`config.mk`:
```
export PLATFORM = asap7
export DESIGN_NAME = pipe_hazard_ctrl
export DESIGN_NICKNAME = d
export VERILOG_FILES = /design/src/rtl/pipe_ctrl_pkg.sv /design/src/rtl/load_use_detect.sv /design/src/rtl/pipe_hazard_ctrl.sv
export SDC_FILE = /design/constraint.sdc
export NUM_CORES = 1
export LEC_CHECK = 0
export ABC_AREA = 0
export ABC_CLOCK_PERIOD_IN_PS = 430
export BUFFER_PORTS_ARGS = -buffer_cell BUFx2_ASAP7_75t_R
export CORE_ASPECT_RATIO = 1.1
export CORE_UTILIZATION = 58
export CORNER = BC
export DETAILED_ROUTE_END_ITERATION = 7
export PLACE_DENSITY = 0.95
export SYNTH_ARGS = -nofsm -noshare
export SYNTH_HDL_FRONTEND = slang
export SYNTH_SLANG_ARGS = --single-unit
```
`constraint.sdc`:
```
# times in ps, capacitances in fF
create_clock -name clk -period 430 [get_ports clk]
set_input_delay 43 -clock clk [delete_from_list [all_inputs] [get_ports clk]]
set_output_delay 43 -clock clk [all_outputs]
set_load 0.5 [all_outputs]
```
`src/rtl/pipe_ctrl_pkg.sv`:
```
// pipe_ctrl_pkg
//   Shared types and constants for the 5-stage core pipeline control unit.
//   ctrl_state_e : control FSM states (RUN, REDIR_PEND)
//   REG_ADDR_W   : register index width
//   X0_IDX       : index of the hard-wired zero register
//   NOP_INSTR    : encoding the IF/ID register loads on a flush (addi x0,x0,0)
package pipe_ctrl_pkg;

  typedef enum logic {
    RUN        = 1'b0,
    REDIR_PEND = 1'b1
  } ctrl_state_e;

  localparam int REG_ADDR_W = 5;
  localparam int X0_IDX     = 0;
  localparam logic [31:0] NOP_INSTR = 32'h0000_0013;

endpackage

```
`src/rtl/load_use_detect.sv`:
```
// load_use_detect
//   Purely combinational load-use hazard detector. Flags when the instruction
//   in ID reads a register that the load currently in EX will write.
//   Ports:
//     id_rs1, id_rs2           ID-stage source register indices
//     id_uses_rs1, id_uses_rs2 ID instruction actually reads rs1 / rs2
//     ex_rd                    EX-stage destination register index
//     ex_mem_read              EX instruction is a load
//     load_use                 hazard present this cycle
module load_use_detect #(
  parameter int REG_ADDR_W = 5
) (
  input  logic [REG_ADDR_W-1:0] id_rs1,
  input  logic [REG_ADDR_W-1:0] id_rs2,
  input  logic                  id_uses_rs1,
  input  logic                  id_uses_rs2,
  input  logic [REG_ADDR_W-1:0] ex_rd,
  input  logic                  ex_mem_read,
  output logic                  load_use
);
  import pipe_ctrl_pkg::*;

  logic rd_nonzero;
  logic rs1_hit;
  logic rs2_hit;

  // A load targeting x0 never produces a value, so it cannot cause a hazard.
  assign rd_nonzero = (ex_rd != REG_ADDR_W'(X0_IDX));
  assign rs1_hit    = id_uses_rs1 && (id_rs1 == ex_rd);
  assign rs2_hit    = id_uses_rs2 && (id_rs2 == ex_rd);
  assign load_use   = ex_mem_read && rd_nonzero && (rs1_hit || rs2_hit);

endmodule

```
`src/rtl/pipe_hazard_ctrl.sv`:
```
// pipe_hazard_ctrl
//   Pipeline control unit for the 5-stage core. Each cycle it drives the PC,
//   IF/ID and ID/EX enables/flushes, resolving (in priority order) data-memory
//   freezes, taken-branch redirects, load-use hazards and fetch wait states.
//   A redirect that cannot be issued because fetch is not ready is held in
//   REDIR_PEND until imem_ready. Stall and redirect-flush counters are kept.
//   Ports:
//     clk, rst                     clock, synchronous active-high reset
//     id_rs1/id_rs2/id_uses_rs*    ID-stage operand usage
//     ex_rd, ex_mem_read           EX-stage load destination
//     ex_branch_taken/_target      EX-resolved redirect
//     imem_ready                   fetch interface accepts/returns this cycle
//     dmem_busy                    data memory stall, freezes the whole pipe
//     pc_write_en, if_id_write_en  register load enables
//     if_id_flush, id_ex_bubble    NOP insertion into IF/ID, ID/EX
//     pc_redirect(_target)         PC mux select and redirect address
//     stall_count, flush_count     performance counters (wrap at 2^CNT_W)
module pipe_hazard_ctrl #(
  parameter int REG_ADDR_W = pipe_ctrl_pkg::REG_ADDR_W,
  parameter int XLEN       = 32,
  parameter int CNT_W      = 32
) (
  input  logic                  clk,
  input  logic                  rst,
  input  logic [REG_ADDR_W-1:0] id_rs1,
  input  logic [REG_ADDR_W-1:0] id_rs2,
  input  logic                  id_uses_rs1,
  input  logic                  id_uses_rs2,
  input  logic [REG_ADDR_W-1:0] ex_rd,
  input  logic                  ex_mem_read,
  input  logic                  ex_branch_taken,
  input  logic [XLEN-1:0]       ex_branch_target,
  input  logic                  imem_ready,
  input  logic                  dmem_busy,
  output logic                  pc_write_en,
  output logic                  if_id_write_en,
  output logic                  if_id_flush,
  output logic                  id_ex_bubble,
  output logic                  pc_redirect,
  output logic [XLEN-1:0]       pc_redirect_target,
  output logic [CNT_W-1:0]      stall_count,
  output logic [CNT_W-1:0]      flush_count
);
  import pipe_ctrl_pkg::*;

  ctrl_state_e       state_reg;
  ctrl_state_e       state_next;
  logic [XLEN-1:0]   pend_target_reg;
  logic [XLEN-1:0]   pend_target_next;
  logic [CNT_W-1:0]  stall_count_reg;
  logic [CNT_W-1:0]  flush_count_reg;
  logic              redirect_flush; // flush caused by a redirect (not a fetch bubble)
  logic              load_use;

  load_use_detect #(
    .REG_ADDR_W (REG_ADDR_W)
  ) u_load_use_detect (
    .id_rs1      (id_rs1),
    .id_rs2      (id_rs2),
    .id_uses_rs1 (id_uses_rs1),
    .id_uses_rs2 (id_uses_rs2),
    .ex_rd       (ex_rd),
    .ex_mem_read (ex_mem_read),
    .load_use    (load_use)
  );

  always_comb begin
    pc_write_en      = 1'b0;
    if_id_write_en   = 1'b0;
    if_id_flush      = 1'b0;
    id_ex_bubble     = 1'b0;
    pc_redirect      = 1'b0;
    redirect_flush   = 1'b0;
    state_next       = state_reg;
    pend_target_next = pend_target_reg;

    if (!rst) begin
      unique case (state_reg)
        RUN: begin
          if (dmem_busy) begin
            // Whole pipe frozen; a taken branch in EX is re-presented later.
          end else if (ex_branch_taken && imem_ready) begin
            pc_redirect    = 1'b1;
            pc_write_en    = 1'b1;
            if_id_write_en = 1'b1;
            if_id_flush    = 1'b1;
            id_ex_bubble   = 1'b1;
            redirect_flush = 1'b1;
          end else if (ex_branch_taken) begin
            // Fetch cannot take the redirect yet: squash now, remember target.
            if_id_flush      = 1'b1;
            id_ex_bubble     = 1'b1;
            redirect_flush   = 1'b1;
            pend_target_next = ex_branch_target;
            state_next       = REDIR_PEND;
          end else if (load_use) begin
            // Single bubble: the load has left EX by the next cycle.
            id_ex_bubble = 1'b1;
          end else if (!imem_ready) begin
            // Fetch wait state: IF/ID takes a NOP, PC holds.
            if_id_write_en = 1'b1;
            if_id_flush    = 1'b1;
          end else begin
            pc_write_en    = 1'b1;
            if_id_write_en = 1'b1;
          end
        end

        REDIR_PEND: begin
          // EX holds a bubble here, so branch and load-use inputs are ignored.
          if (dmem_busy) begin
          end else if (imem_ready) begin
            pc_redirect    = 1'b1;
            pc_write_en    = 1'b1;
            if_id_flush    = 1'b1;
            redirect_flush = 1'b1;
            state_next     = RUN;
          end else begin
            if_id_flush    = 1'b1;
            id_ex_bubble   = 1'b1;
            redirect_flush = 1'b1;
          end
        end

        default: state_next = RUN;
      endcase
    end
  end

  always_comb begin
    if (rst) begin
      pc_redirect_target = '0;
    end else if (state_reg == REDIR_PEND) begin
      pc_redirect_target = pend_target_reg;
    end else begin
      pc_redirect_target = ex_branch_target;
    end
  end

  always_ff @(posedge clk) begin
    if (rst) begin
      state_reg       <= RUN;
      pend_target_reg <= '0;
      stall_count_reg <= '0;
      flush_count_reg <= '0;
    end else begin
      state_reg       <= state_next;
      pend_target_reg <= pend_target_next;
      if (!pc_write_en) begin
        stall_count_reg <= stall_count_reg + CNT_W'(1);
      end
      if (redirect_flush) begin
        flush_count_reg <= flush_count_reg + CNT_W'(1);
      end
    end
  end

  assign stall_count = stall_count_reg;
  assign flush_count = flush_count_reg;

endmodule

```
==> results of run 1 <==
per-layer routing:
layer	share of wire, %	global-route usage (%)	routed length, um	vias up
M2	36	22.0	532	2957
M1	-	-	-	2241
M6	0	0	0	0
M3	49	19.7	720	366
M7	0	0	0	-
M5	5.5	4.03	81	0
M4	9.3	3.04	137	96
cells in the mapped netlist (4+ instances only):
cell and count:
OAI21x1 30, NOR2x1 6, OR3x1 30, OR4x1 17
OA21x2 4, OR5x1 7, AND2x2 11, OR2x2 16
AO21x1 6, AOI21x1 10, BUFx2 34, DFFHQNx1 97
NAND2x1 83, OA211x2 83, OR3x2 6, XNOR2x2 18
AND3x1 26, INVx1 72
where the power goes:
part	switching, mW	total [mW]	internal (mW)
Combinational	0.0404	0.0940	0.0536
Clock	0.117	0.238	0.121
Sequential	0.00694	0.355	0.348
Total	0.164	0.687	0.523
worst max-delay path, cell delays in order:
cell and delay (ps):
BUFx2 14, XNOR2x2 25, OA211x2 26, AND4x1 12, OA211x2 27, AO21x1 21, INVx1 54, BUFx2 28
kinds of logic (layout without fill, tap and decap cells):
family | Yosys count | count (layout) | synth area share (%)
xor+xnor | 18 | 18 | 3.97
simple gates | 214 | 214 | 27.1
compound gates | 136 | 136 | 21.7
buf+inv | 109 | 249 | 8.27
flops | 97 | 97 | 38.9
final cells by class:
type                    instances  share of cell area (%)
clock buffers                  14                    2.28
clock inverters                 2                   0.203
inverters                      72                    3.68
multi-input cells             368                    44.4
flip-flops and latches         97                    32.8
well taps                      86                    2.90
repair buffers                161                    13.8
cells in the final DEF (no fill, tap or decap), types with 2 or more instances in the layout:
master,count
BUFx12,2
AO21x1,6
BUFx3,5
OR3x1,30
INVx2,2
DFFHQNx1,97
AOI21x1,10
OA211x2,83
OR3x2,6
AND4x1,2
AND3x1,26
BUFx2,157
OA21x2,4
BUFx4,9
OAI21x1,30
OR4x2,3
AND3x2,2
AND2x2,11
AOI211x1,2
OR4x1,16
OR5x1,7
NOR2x1,6
OR2x2,16
NAND2x1,83
INVx1,70
XNOR2x2,18
metrics by stage:
step	cells	instance area [um2]	util, %	setup WS, ps
3_5_place_dp	784	84.2	68.2	115
6_report	800	86.4	69.9	132
3_3_place_gp	784	84.2	68.2	121
4_1_cts	800	86.4	69.9	134
2_1_floorplan	574	72.6	-	159
5_1_grt	800	86.4	69.9	126
worst max-delay path by stage:
stage	start	slack (ps)	end	depth (start not counted)
after floorplan	rst	159	flush_count[21]$_SDFFE_PP0P_	9
after global placement	ex_rd[1]	121	stall_count[12]$_SDFFE_PP0N_	10
after detailed placement	ex_rd[1]	115	stall_count[21]$_SDFFE_PP0N_	10
after CTS	ex_rd[1]	134	pc_write_en	8
after global routing	ex_rd[1]	126	pc_write_en	8
final	ex_rd[1]	132	pc_write_en	8
==> impl_metrics.ini, run 1 <==
[synthesis]
async_flop_share_pct = 0
synth.yosys.seq_area_share_pct = 38.9
yosysTopAreaCellShare_pct = 38.9
syn_area_um2 = 72.6
syn_area_per_cell_um2 = 0.127
synth.area.top_cells = DFFHQNx1 39%, OA211x2 13%, NAND2x1 10%, OAI21x1 4.8%, INVx1 4.3%
ys_types = 31
syn_nets = 629
ys_ff_latch = 97
synth_warnings = 1
synth_flop_cell = DFFHQNx1
synthCells = 574
synth_top_cell_by_area = DFFHQNx1

[place]
routabilityCongestion = 0.551
io_buffers = 155
dp_hpwl_um = 1110

[critical_path]
reg2regPathDepth = 7
crit_required_ps = 387
worstPathMaxFanout = 18
arrival_ps = 255
critPathCaptureType = primary output
reg2reg_slack_ps = 159
rr_startpoint = stall_count[3]$_SDFFE_PP0N_
path_class = input port to primary output
regToRegEndpoint = stall_count[30]$_SDFFE_PP0N_
cp-start-kind = input port

[clocking]
cts_hold_repair.buffers = 0
htree_levels = 3
cts_buffer_depth = 2
cts-resized-gates = 0
cts.sinks = 97
clock_latency_ps = 49
numCtsBuffers = 9
clk_pin_slew_worst_paths_ps = 23
clockRootBuffer = BUFx4
postCtsSetupBuffers = 0
cts_tree = done

[timing]
hold_viol = 0
hold_slack_ps = 12.1
setup-tns-final_ps = 0
fin_crit_ps = 298
tightest_slew_ps = 221
fin_skew_ps = 4.24
max_freq_mhz = 3360
slew_headroom_pct = 31.0
setup_viol = 0
post-route-period-util_pct = 69.3
grt_setup_unrepaired = false
drv_slew = 0

[pwr]
leakage_nw = 56.1
powerDensity_nw_per_um2 = 7950
ir_worst_vdd_v = 0.00404
power.total_mw = 0.687

[floorplan]
rows = 43
die_h_um = 13.7
dieArea_um2 = 174
ios = 156
initial_core_util_pct = 58.8
core_area_um2 = 124
die_w_um = 12.7

[detailed_routing]
drtAntennaViolNets = 0
wirelength_um = 1470
route.detailed.drc = 0
routedWlPerCell_um = 1.84
first_pass_iters = 4
viasPerCell = 7.08
num_vias = 5660
drt_iter0_drc = 209

[final_layout]
layout.nets = 764
drive_gt1_share_pct = 45.8
synthToLayoutAreaGrowth_pct = 18.9
n_antenna_cell = 0
regArea_um2 = 28.3
nFillCells = 603
multi_input_area_um2 = 38.4

[worst_hold_path]
hold_class = input port to register
hold_depth = 2
hp-start = ex_branch_target[17]
hold_path_end = pend_target_reg[17]$_SDFFE_PP0P_

[run]
cap_violations = 0

[global_route]
grt_pass1_vias = 5320
grt_overflow = 0
grt_max_degree = 68
grt_pass1_wl_um = 2380
grtUsageTotal_pct = 9.97

[status]
status = completed
(Power assumes the default switching activity.)
==> run 2, diff against run 1 <==
--- a/config.mk
+++ b/config.mk
@@ -6,13 +6,13 @@
 export NUM_CORES = 1
 export LEC_CHECK = 0
 export ABC_AREA = 0
-export ABC_CLOCK_PERIOD_IN_PS = 430
+export ABC_CLOCK_PERIOD_IN_PS = 290
 export BUFFER_PORTS_ARGS = -buffer_cell BUFx2_ASAP7_75t_R
 export CORE_ASPECT_RATIO = 1.1
-export CORE_UTILIZATION = 58
+export CORE_UTILIZATION = 54
 export CORNER = BC
 export DETAILED_ROUTE_END_ITERATION = 7
-export PLACE_DENSITY = 0.95
+export PLACE_DENSITY = 0.92
 export SYNTH_ARGS = -nofsm -noshare
 export SYNTH_HDL_FRONTEND = slang
 export SYNTH_SLANG_ARGS = --single-unit
==> constraint.sdc (replaced) <==
# times in ps, capacitances in fF
create_clock -name clk -period 290 [get_ports clk]
set_input_delay 29 -clock clk [delete_from_list [all_inputs] [get_ports clk]]
set_output_delay 29 -clock clk [all_outputs]
set_load 0.5 [all_outputs]
==> impl_metrics.ini, run 2 (synthesis results as in run 1) <==
[status]
status = completed

[clocking]
cts_buffer_depth = 2
clock_latency_ps = 51
htree_levels = 3
clk_pin_slew_worst_paths_ps = 23
clockRootBuffer = BUFx4
cts.sinks = 97
cts_tree = done
postCtsSetupBuffers = 0
numCtsBuffers = 9

[critical_path]
crit_required_ps = 330
arrival_ps = 309
path_class = register to register
critPathCaptureType = register
cp-start-kind = register
worstPathMaxFanout = 8

[detailed_routing]
num_vias = 5888
routedWlPerCell_um = 1.85
drtAntennaViolNets = 0
route.detailed.drc = 0
first_pass_iters = 4
drt_iter0_drc = 166
viasPerCell = 7.02
wirelength_um = 1550

[floorplan]
rows = 44
initial_core_util_pct = 55.5
die_w_um = 13.1
ios = 156
die_h_um = 14.2
dieArea_um2 = 185
core_area_um2 = 131

[timing]
drv_slew = 0
hold_viol = 0
tightest_slew_ps = 164
grt_setup_unrepaired = false
max_freq_mhz = 3710
post-route-period-util_pct = 92.9
setup-tns-final_ps = 0
setup_viol = 0
fin_skew_ps = 3.93
slew_headroom_pct = 48.7
fin_crit_ps = 269

[pwr]
ir_worst_vdd_v = 0.00660
leakage_nw = 58.0
powerDensity_nw_per_um2 = 11000

[place]
routabilityCongestion = 0.563
io_buffers = 155
dp_hpwl_um = 1130
placed_area_um2 = 84.8

[final_layout]
synthToLayoutAreaGrowth_pct = 22.4
final_common_cell = BUFx2
drive_gt1_share_pct = 48.5
n_antenna_cell = 0
nFillCells = 634
layout_common_cells = 187 x BUFx2, 97 x DFFHQNx1, 83 x OA211x2, 83 x NAND2x1, 70 x INVx1
design_area_um2 = 88.9
layout.nets = 801

[global_route]
grt_pass1_wl_um = 2450
grtUsageTotal_pct = 10.1
grt_max_degree = 69
grt_overflow = 0
grt_pass1_vias = 5518

[run]
cap_violations = 0

[worst_hold_path]
hold_class = input port to register
-- run 2: cell types whose count changed in the layout (fill, tap and decap cells not counted) --
| cell | delta |
|---|---|
| BUFx12 | -1 |
| INVx5 | +2 |
| BUFx6f | +2 |
| BUFx24 | -1 |
| BUFx2 | +30 |
| BUFx3 | +3 |
| INVx6 | +2 |
-- run 2: layout make-up --
| cell class | count | area, um2 | area share, % |
|---|---|---|---|
| Sequential cell | 97 | 28.3 | 31.8 |
| Clock inverter | 6 | 0.612 | 0.689 |
| Multi-Input combinational cell | 368 | 38.4 | 43.1 |
| Tap cell | 88 | 2.57 | 2.89 |
| Clock buffer | 10 | 1.15 | 1.30 |
| Timing Repair Buffer | 198 | 14.8 | 16.6 |
| Inverter | 72 | 3.18 | 3.57 |
-- run 2: per-layer routing --
metal | track usage [%] | wire length [um] | vias up
M1 | - | - | 2315
M2 | 20.3 | 510 | 3096
M3 | 20.3 | 760 | 372
M4 | 4.07 | 189 | 105
M5 | 4.63 | 88 | 0
M6 | 0 | 0 | 0
M7 | 0 | 0 | -
-- run 2: timing repair --
| action | CTS | global route |
|---|---|---|
| hold buffers | 32 | 0 |
| endpoints found under the setup margin | 0 | 0 |
| resized for setup | 0 | 0 |
| endpoints found under the hold margin | 32 | 0 |
-- run 2: worst paths after layout --
kind	start	to	slack (ps)	cells past startpoint
worst max-delay path	stall_count[2]$_SDFFE_PP0N_	stall_count[30]$_SDFFE_PP0N_	21	7
worst min-delay path	rst	stall_count[28]$_SDFFE_PP0N_	6	3
worst max register to register	stall_count[2]$_SDFFE_PP0N_	stall_count[30]$_SDFFE_PP0N_	21	7
worst min register to register	stall_count[22]$_SDFFE_PP0N_	stall_count[22]$_SDFFE_PP0N_	39	1
-- run 2: metrics by stage --
step | hold WS (ps) | power [mW] | setup WS (ps) | cells | util, %
finish | 5.58 | 0.980 | 20.6 | 839 | 67.9
global route | 3.52 | 1.00 | 15.5 | 839 | 67.9
CTS | 3.22 | 0.981 | 22.7 | 839 | 67.9
detailed placement | 38.3 | 0.683 | 21.1 | 791 | 64.8
global placement | 38.0 | 0.681 | 25.5 | 791 | 64.8
floorplan | 36.7 | 0.639 | 23.8 | 574 | -
-- run 2: power breakdown --
| part | total [mW] | switching [mW] | internal, mW |
|---|---|---|---|
| logic | 0.148 | 0.0632 | 0.0845 |
| clock network | 0.306 | 0.191 | 0.115 |
| registers | 0.526 | 0.0103 | 0.515 |
-- run 2: worst max-delay path, cell delays in order (launching register included) --
cell and delay [ps]:
DFFHQNx1 49, OR4x2 42, OR3x2 34, OR3x2 32, OR2x2 28, OR3x2 33
OR4x1 29, AOI21x1 9
==> run 3, diff against run 2 <==
--- a/config.mk
+++ b/config.mk
@@ -13,6 +13,7 @@
 export CORNER = BC
 export DETAILED_ROUTE_END_ITERATION = 7
 export PLACE_DENSITY = 0.92
+export SETUP_SLACK_MARGIN = 50.0
 export SYNTH_ARGS = -nofsm -noshare
 export SYNTH_HDL_FRONTEND = slang
 export SYNTH_SLANG_ARGS = --single-unit
==> impl_metrics.ini, run 3 (synthesis results as in run 1) <==
[status]
status = completed

[final_layout]
final_common_cell = BUFx2
n_antenna_cell = 0
layout.nets = 844
drive_gt1_share_pct = 52.3
synthToLayoutAreaGrowth_pct = 29.8
layout_common_cells = 187 x BUFx2, 93 x DFFHQNx1, 83 x OA211x2, 83 x NAND2x1, 69 x INVx1

[place]
post-place-ws_ps = 25.0
routabilityCongestion = 0.557
dp_hpwl_um = 1130
io_buffers = 155

[critical_path]
worst_path_max_delay_cell = DFFHQNx2
arrival_ps = 213
reg2regPathDepth = 7
cp-start-kind = register
setup.worst_path.start = state_reg$_SDFF_PP0_
worstPathMaxFanout = 66
reg2reg_slack_ps = 50
critPathCaptureType = primary output
regToRegEndpoint = stall_count[30]$_SDFFE_PP0N_
slowest_delay_ps = 48
path_cells = INVx2 -> BUFx12f -> NAND2x1 -> OA211x2 -> BUFx2
crit_required_ps = 261
rr_startpoint = stall_count[12]$_SDFFE_PP0N_
path_class = register to primary output

[run]
cap_violations = 0

[floorplan]
ios = 156
core_area_um2 = 131
die_h_um = 14.2
die_w_um = 13.1
rows = 44
dieArea_um2 = 185
initial_core_util_pct = 55.5

[clocking]
cts_tree = done
clockRootBuffer = BUFx4
clock_latency_ps = 51
clk_pin_slew_worst_paths_ps = 23
cts.sinks = 97
cts_buffer_depth = 2
numCtsBuffers = 9
htree_levels = 3

[global_route]
grt_pass1_wl_um = 2530
grt_pass1_vias = 5657
grtUsageTotal_pct = 10.5
grt_max_degree = 67
grt_overflow = 0

[timing]
fin_skew_ps = 4.53
post-route-period-util_pct = 83.4
max_freq_mhz = 4140
setup_viol = 0
drv_slew = 0
hold_viol = 0
fin_crit_ps = 242
worst_slack_ps = 48.3
slew_headroom_pct = 71.7
setup-tns-final_ps = 0
grt_setup_unrepaired = true
tightest_slew_ps = 90.7

[pwr]
leakage_nw = 66.0
ir_worst_vdd_v = 0.00797
powerDensity_nw_per_um2 = 11300

[worst_hold_path]
hold_class = input port to register
hold_depth = 3
hold_path_end = stall_count[28]$_SDFFE_PP0N_
hp-start = rst

[detailed_routing]
drtAntennaViolNets = 0
first_pass_iters = 4
wirelength_um = 1630
drt_iter0_drc = 154
viasPerCell = 6.93
routedWlPerCell_um = 1.85
route.detailed.drc = 0
num_vias = 6115
-- run 3: cell type report --
| type | count | area (um2) |
|---|---|---|
| clock inverter | 5 | 0.991 |
| tap | 88 | 2.57 |
| inverter | 72 | 3.21 |
| timing repair buffer | 241 | 18.9 |
| fill | 587 | 36.6 |
| multi-input combinational | 368 | 38.5 |
| clock buffer | 11 | 1.79 |
| sequential | 97 | 28.3 |
-- run 3: power by group --
group / switching (mW) / total (mW) / leakage, nW / internal, mW
sequential: 0.00940 / 0.525 / 16.1 / 0.516
combinational: 0.0658 / 0.154 / 47.8 / 0.0886
clock: 0.200 / 0.383 / 2.07 / 0.183
total: 0.275 / 1.06 / 66.0 / 0.787
-- run 3: critical path: cells and delay by family, from the launching register on --
family                 cells  cell delay (ps)
and+or+nand+nor            1               24
DFF                        1               48
buffers and inverters      3               42
AOI/OAI and AO/OA          1               22
-- run 3: how the worst max path moves through the flow --
stage	to	slack, ps	cells after the start
finish	pc_redirect_target[24]	48	5
global route	id_ex_bubble	45	5
CTS	stall_count[30]$_SDFFE_PP0N_	49	7
detailed placement	stall_count[26]$_SDFFE_PP0N_	25	7
global placement	stall_count[26]$_SDFFE_PP0N_	27	7
floorplan	stall_count[26]$_SDFFE_PP0N_	28	8
-- run 3: metal layers --
metal	global-route usage [%]	vias up	share of wire (%)	wire, um
M4	3.63	92	13	205
M3	21.0	449	49	797
M6	0	0	0	0
M7	0	-	0	0
M1	-	2401	-	-
M2	21.9	3173	33	543
M5	4.42	0	5.3	87
-- run 3: stage by stage --
step	hold slack, ps	std cells	power, mW	util, %	cell area [um2]
6_report	5.42	882	1.06	72.0	94.3
5_1_grt	3.86	882	1.08	72.0	94.3
4_1_cts	3.95	861	1.06	70.5	92.3
3_5_place_dp	38.2	791	0.683	64.9	84.9
3_3_place_gp	38.1	791	0.681	64.9	84.9
2_1_floorplan	36.7	574	0.639	-	72.7
-- run 3: what timing repair did --
action,4_1_cts,5_1_grt
pin swaps,6,19
cloned,1,0
endpoints found under the setup margin,46,17
setup buffers,21,21
hold buffers,32,0
endpoints found under the hold margin,32,0
resized for setup,9,7
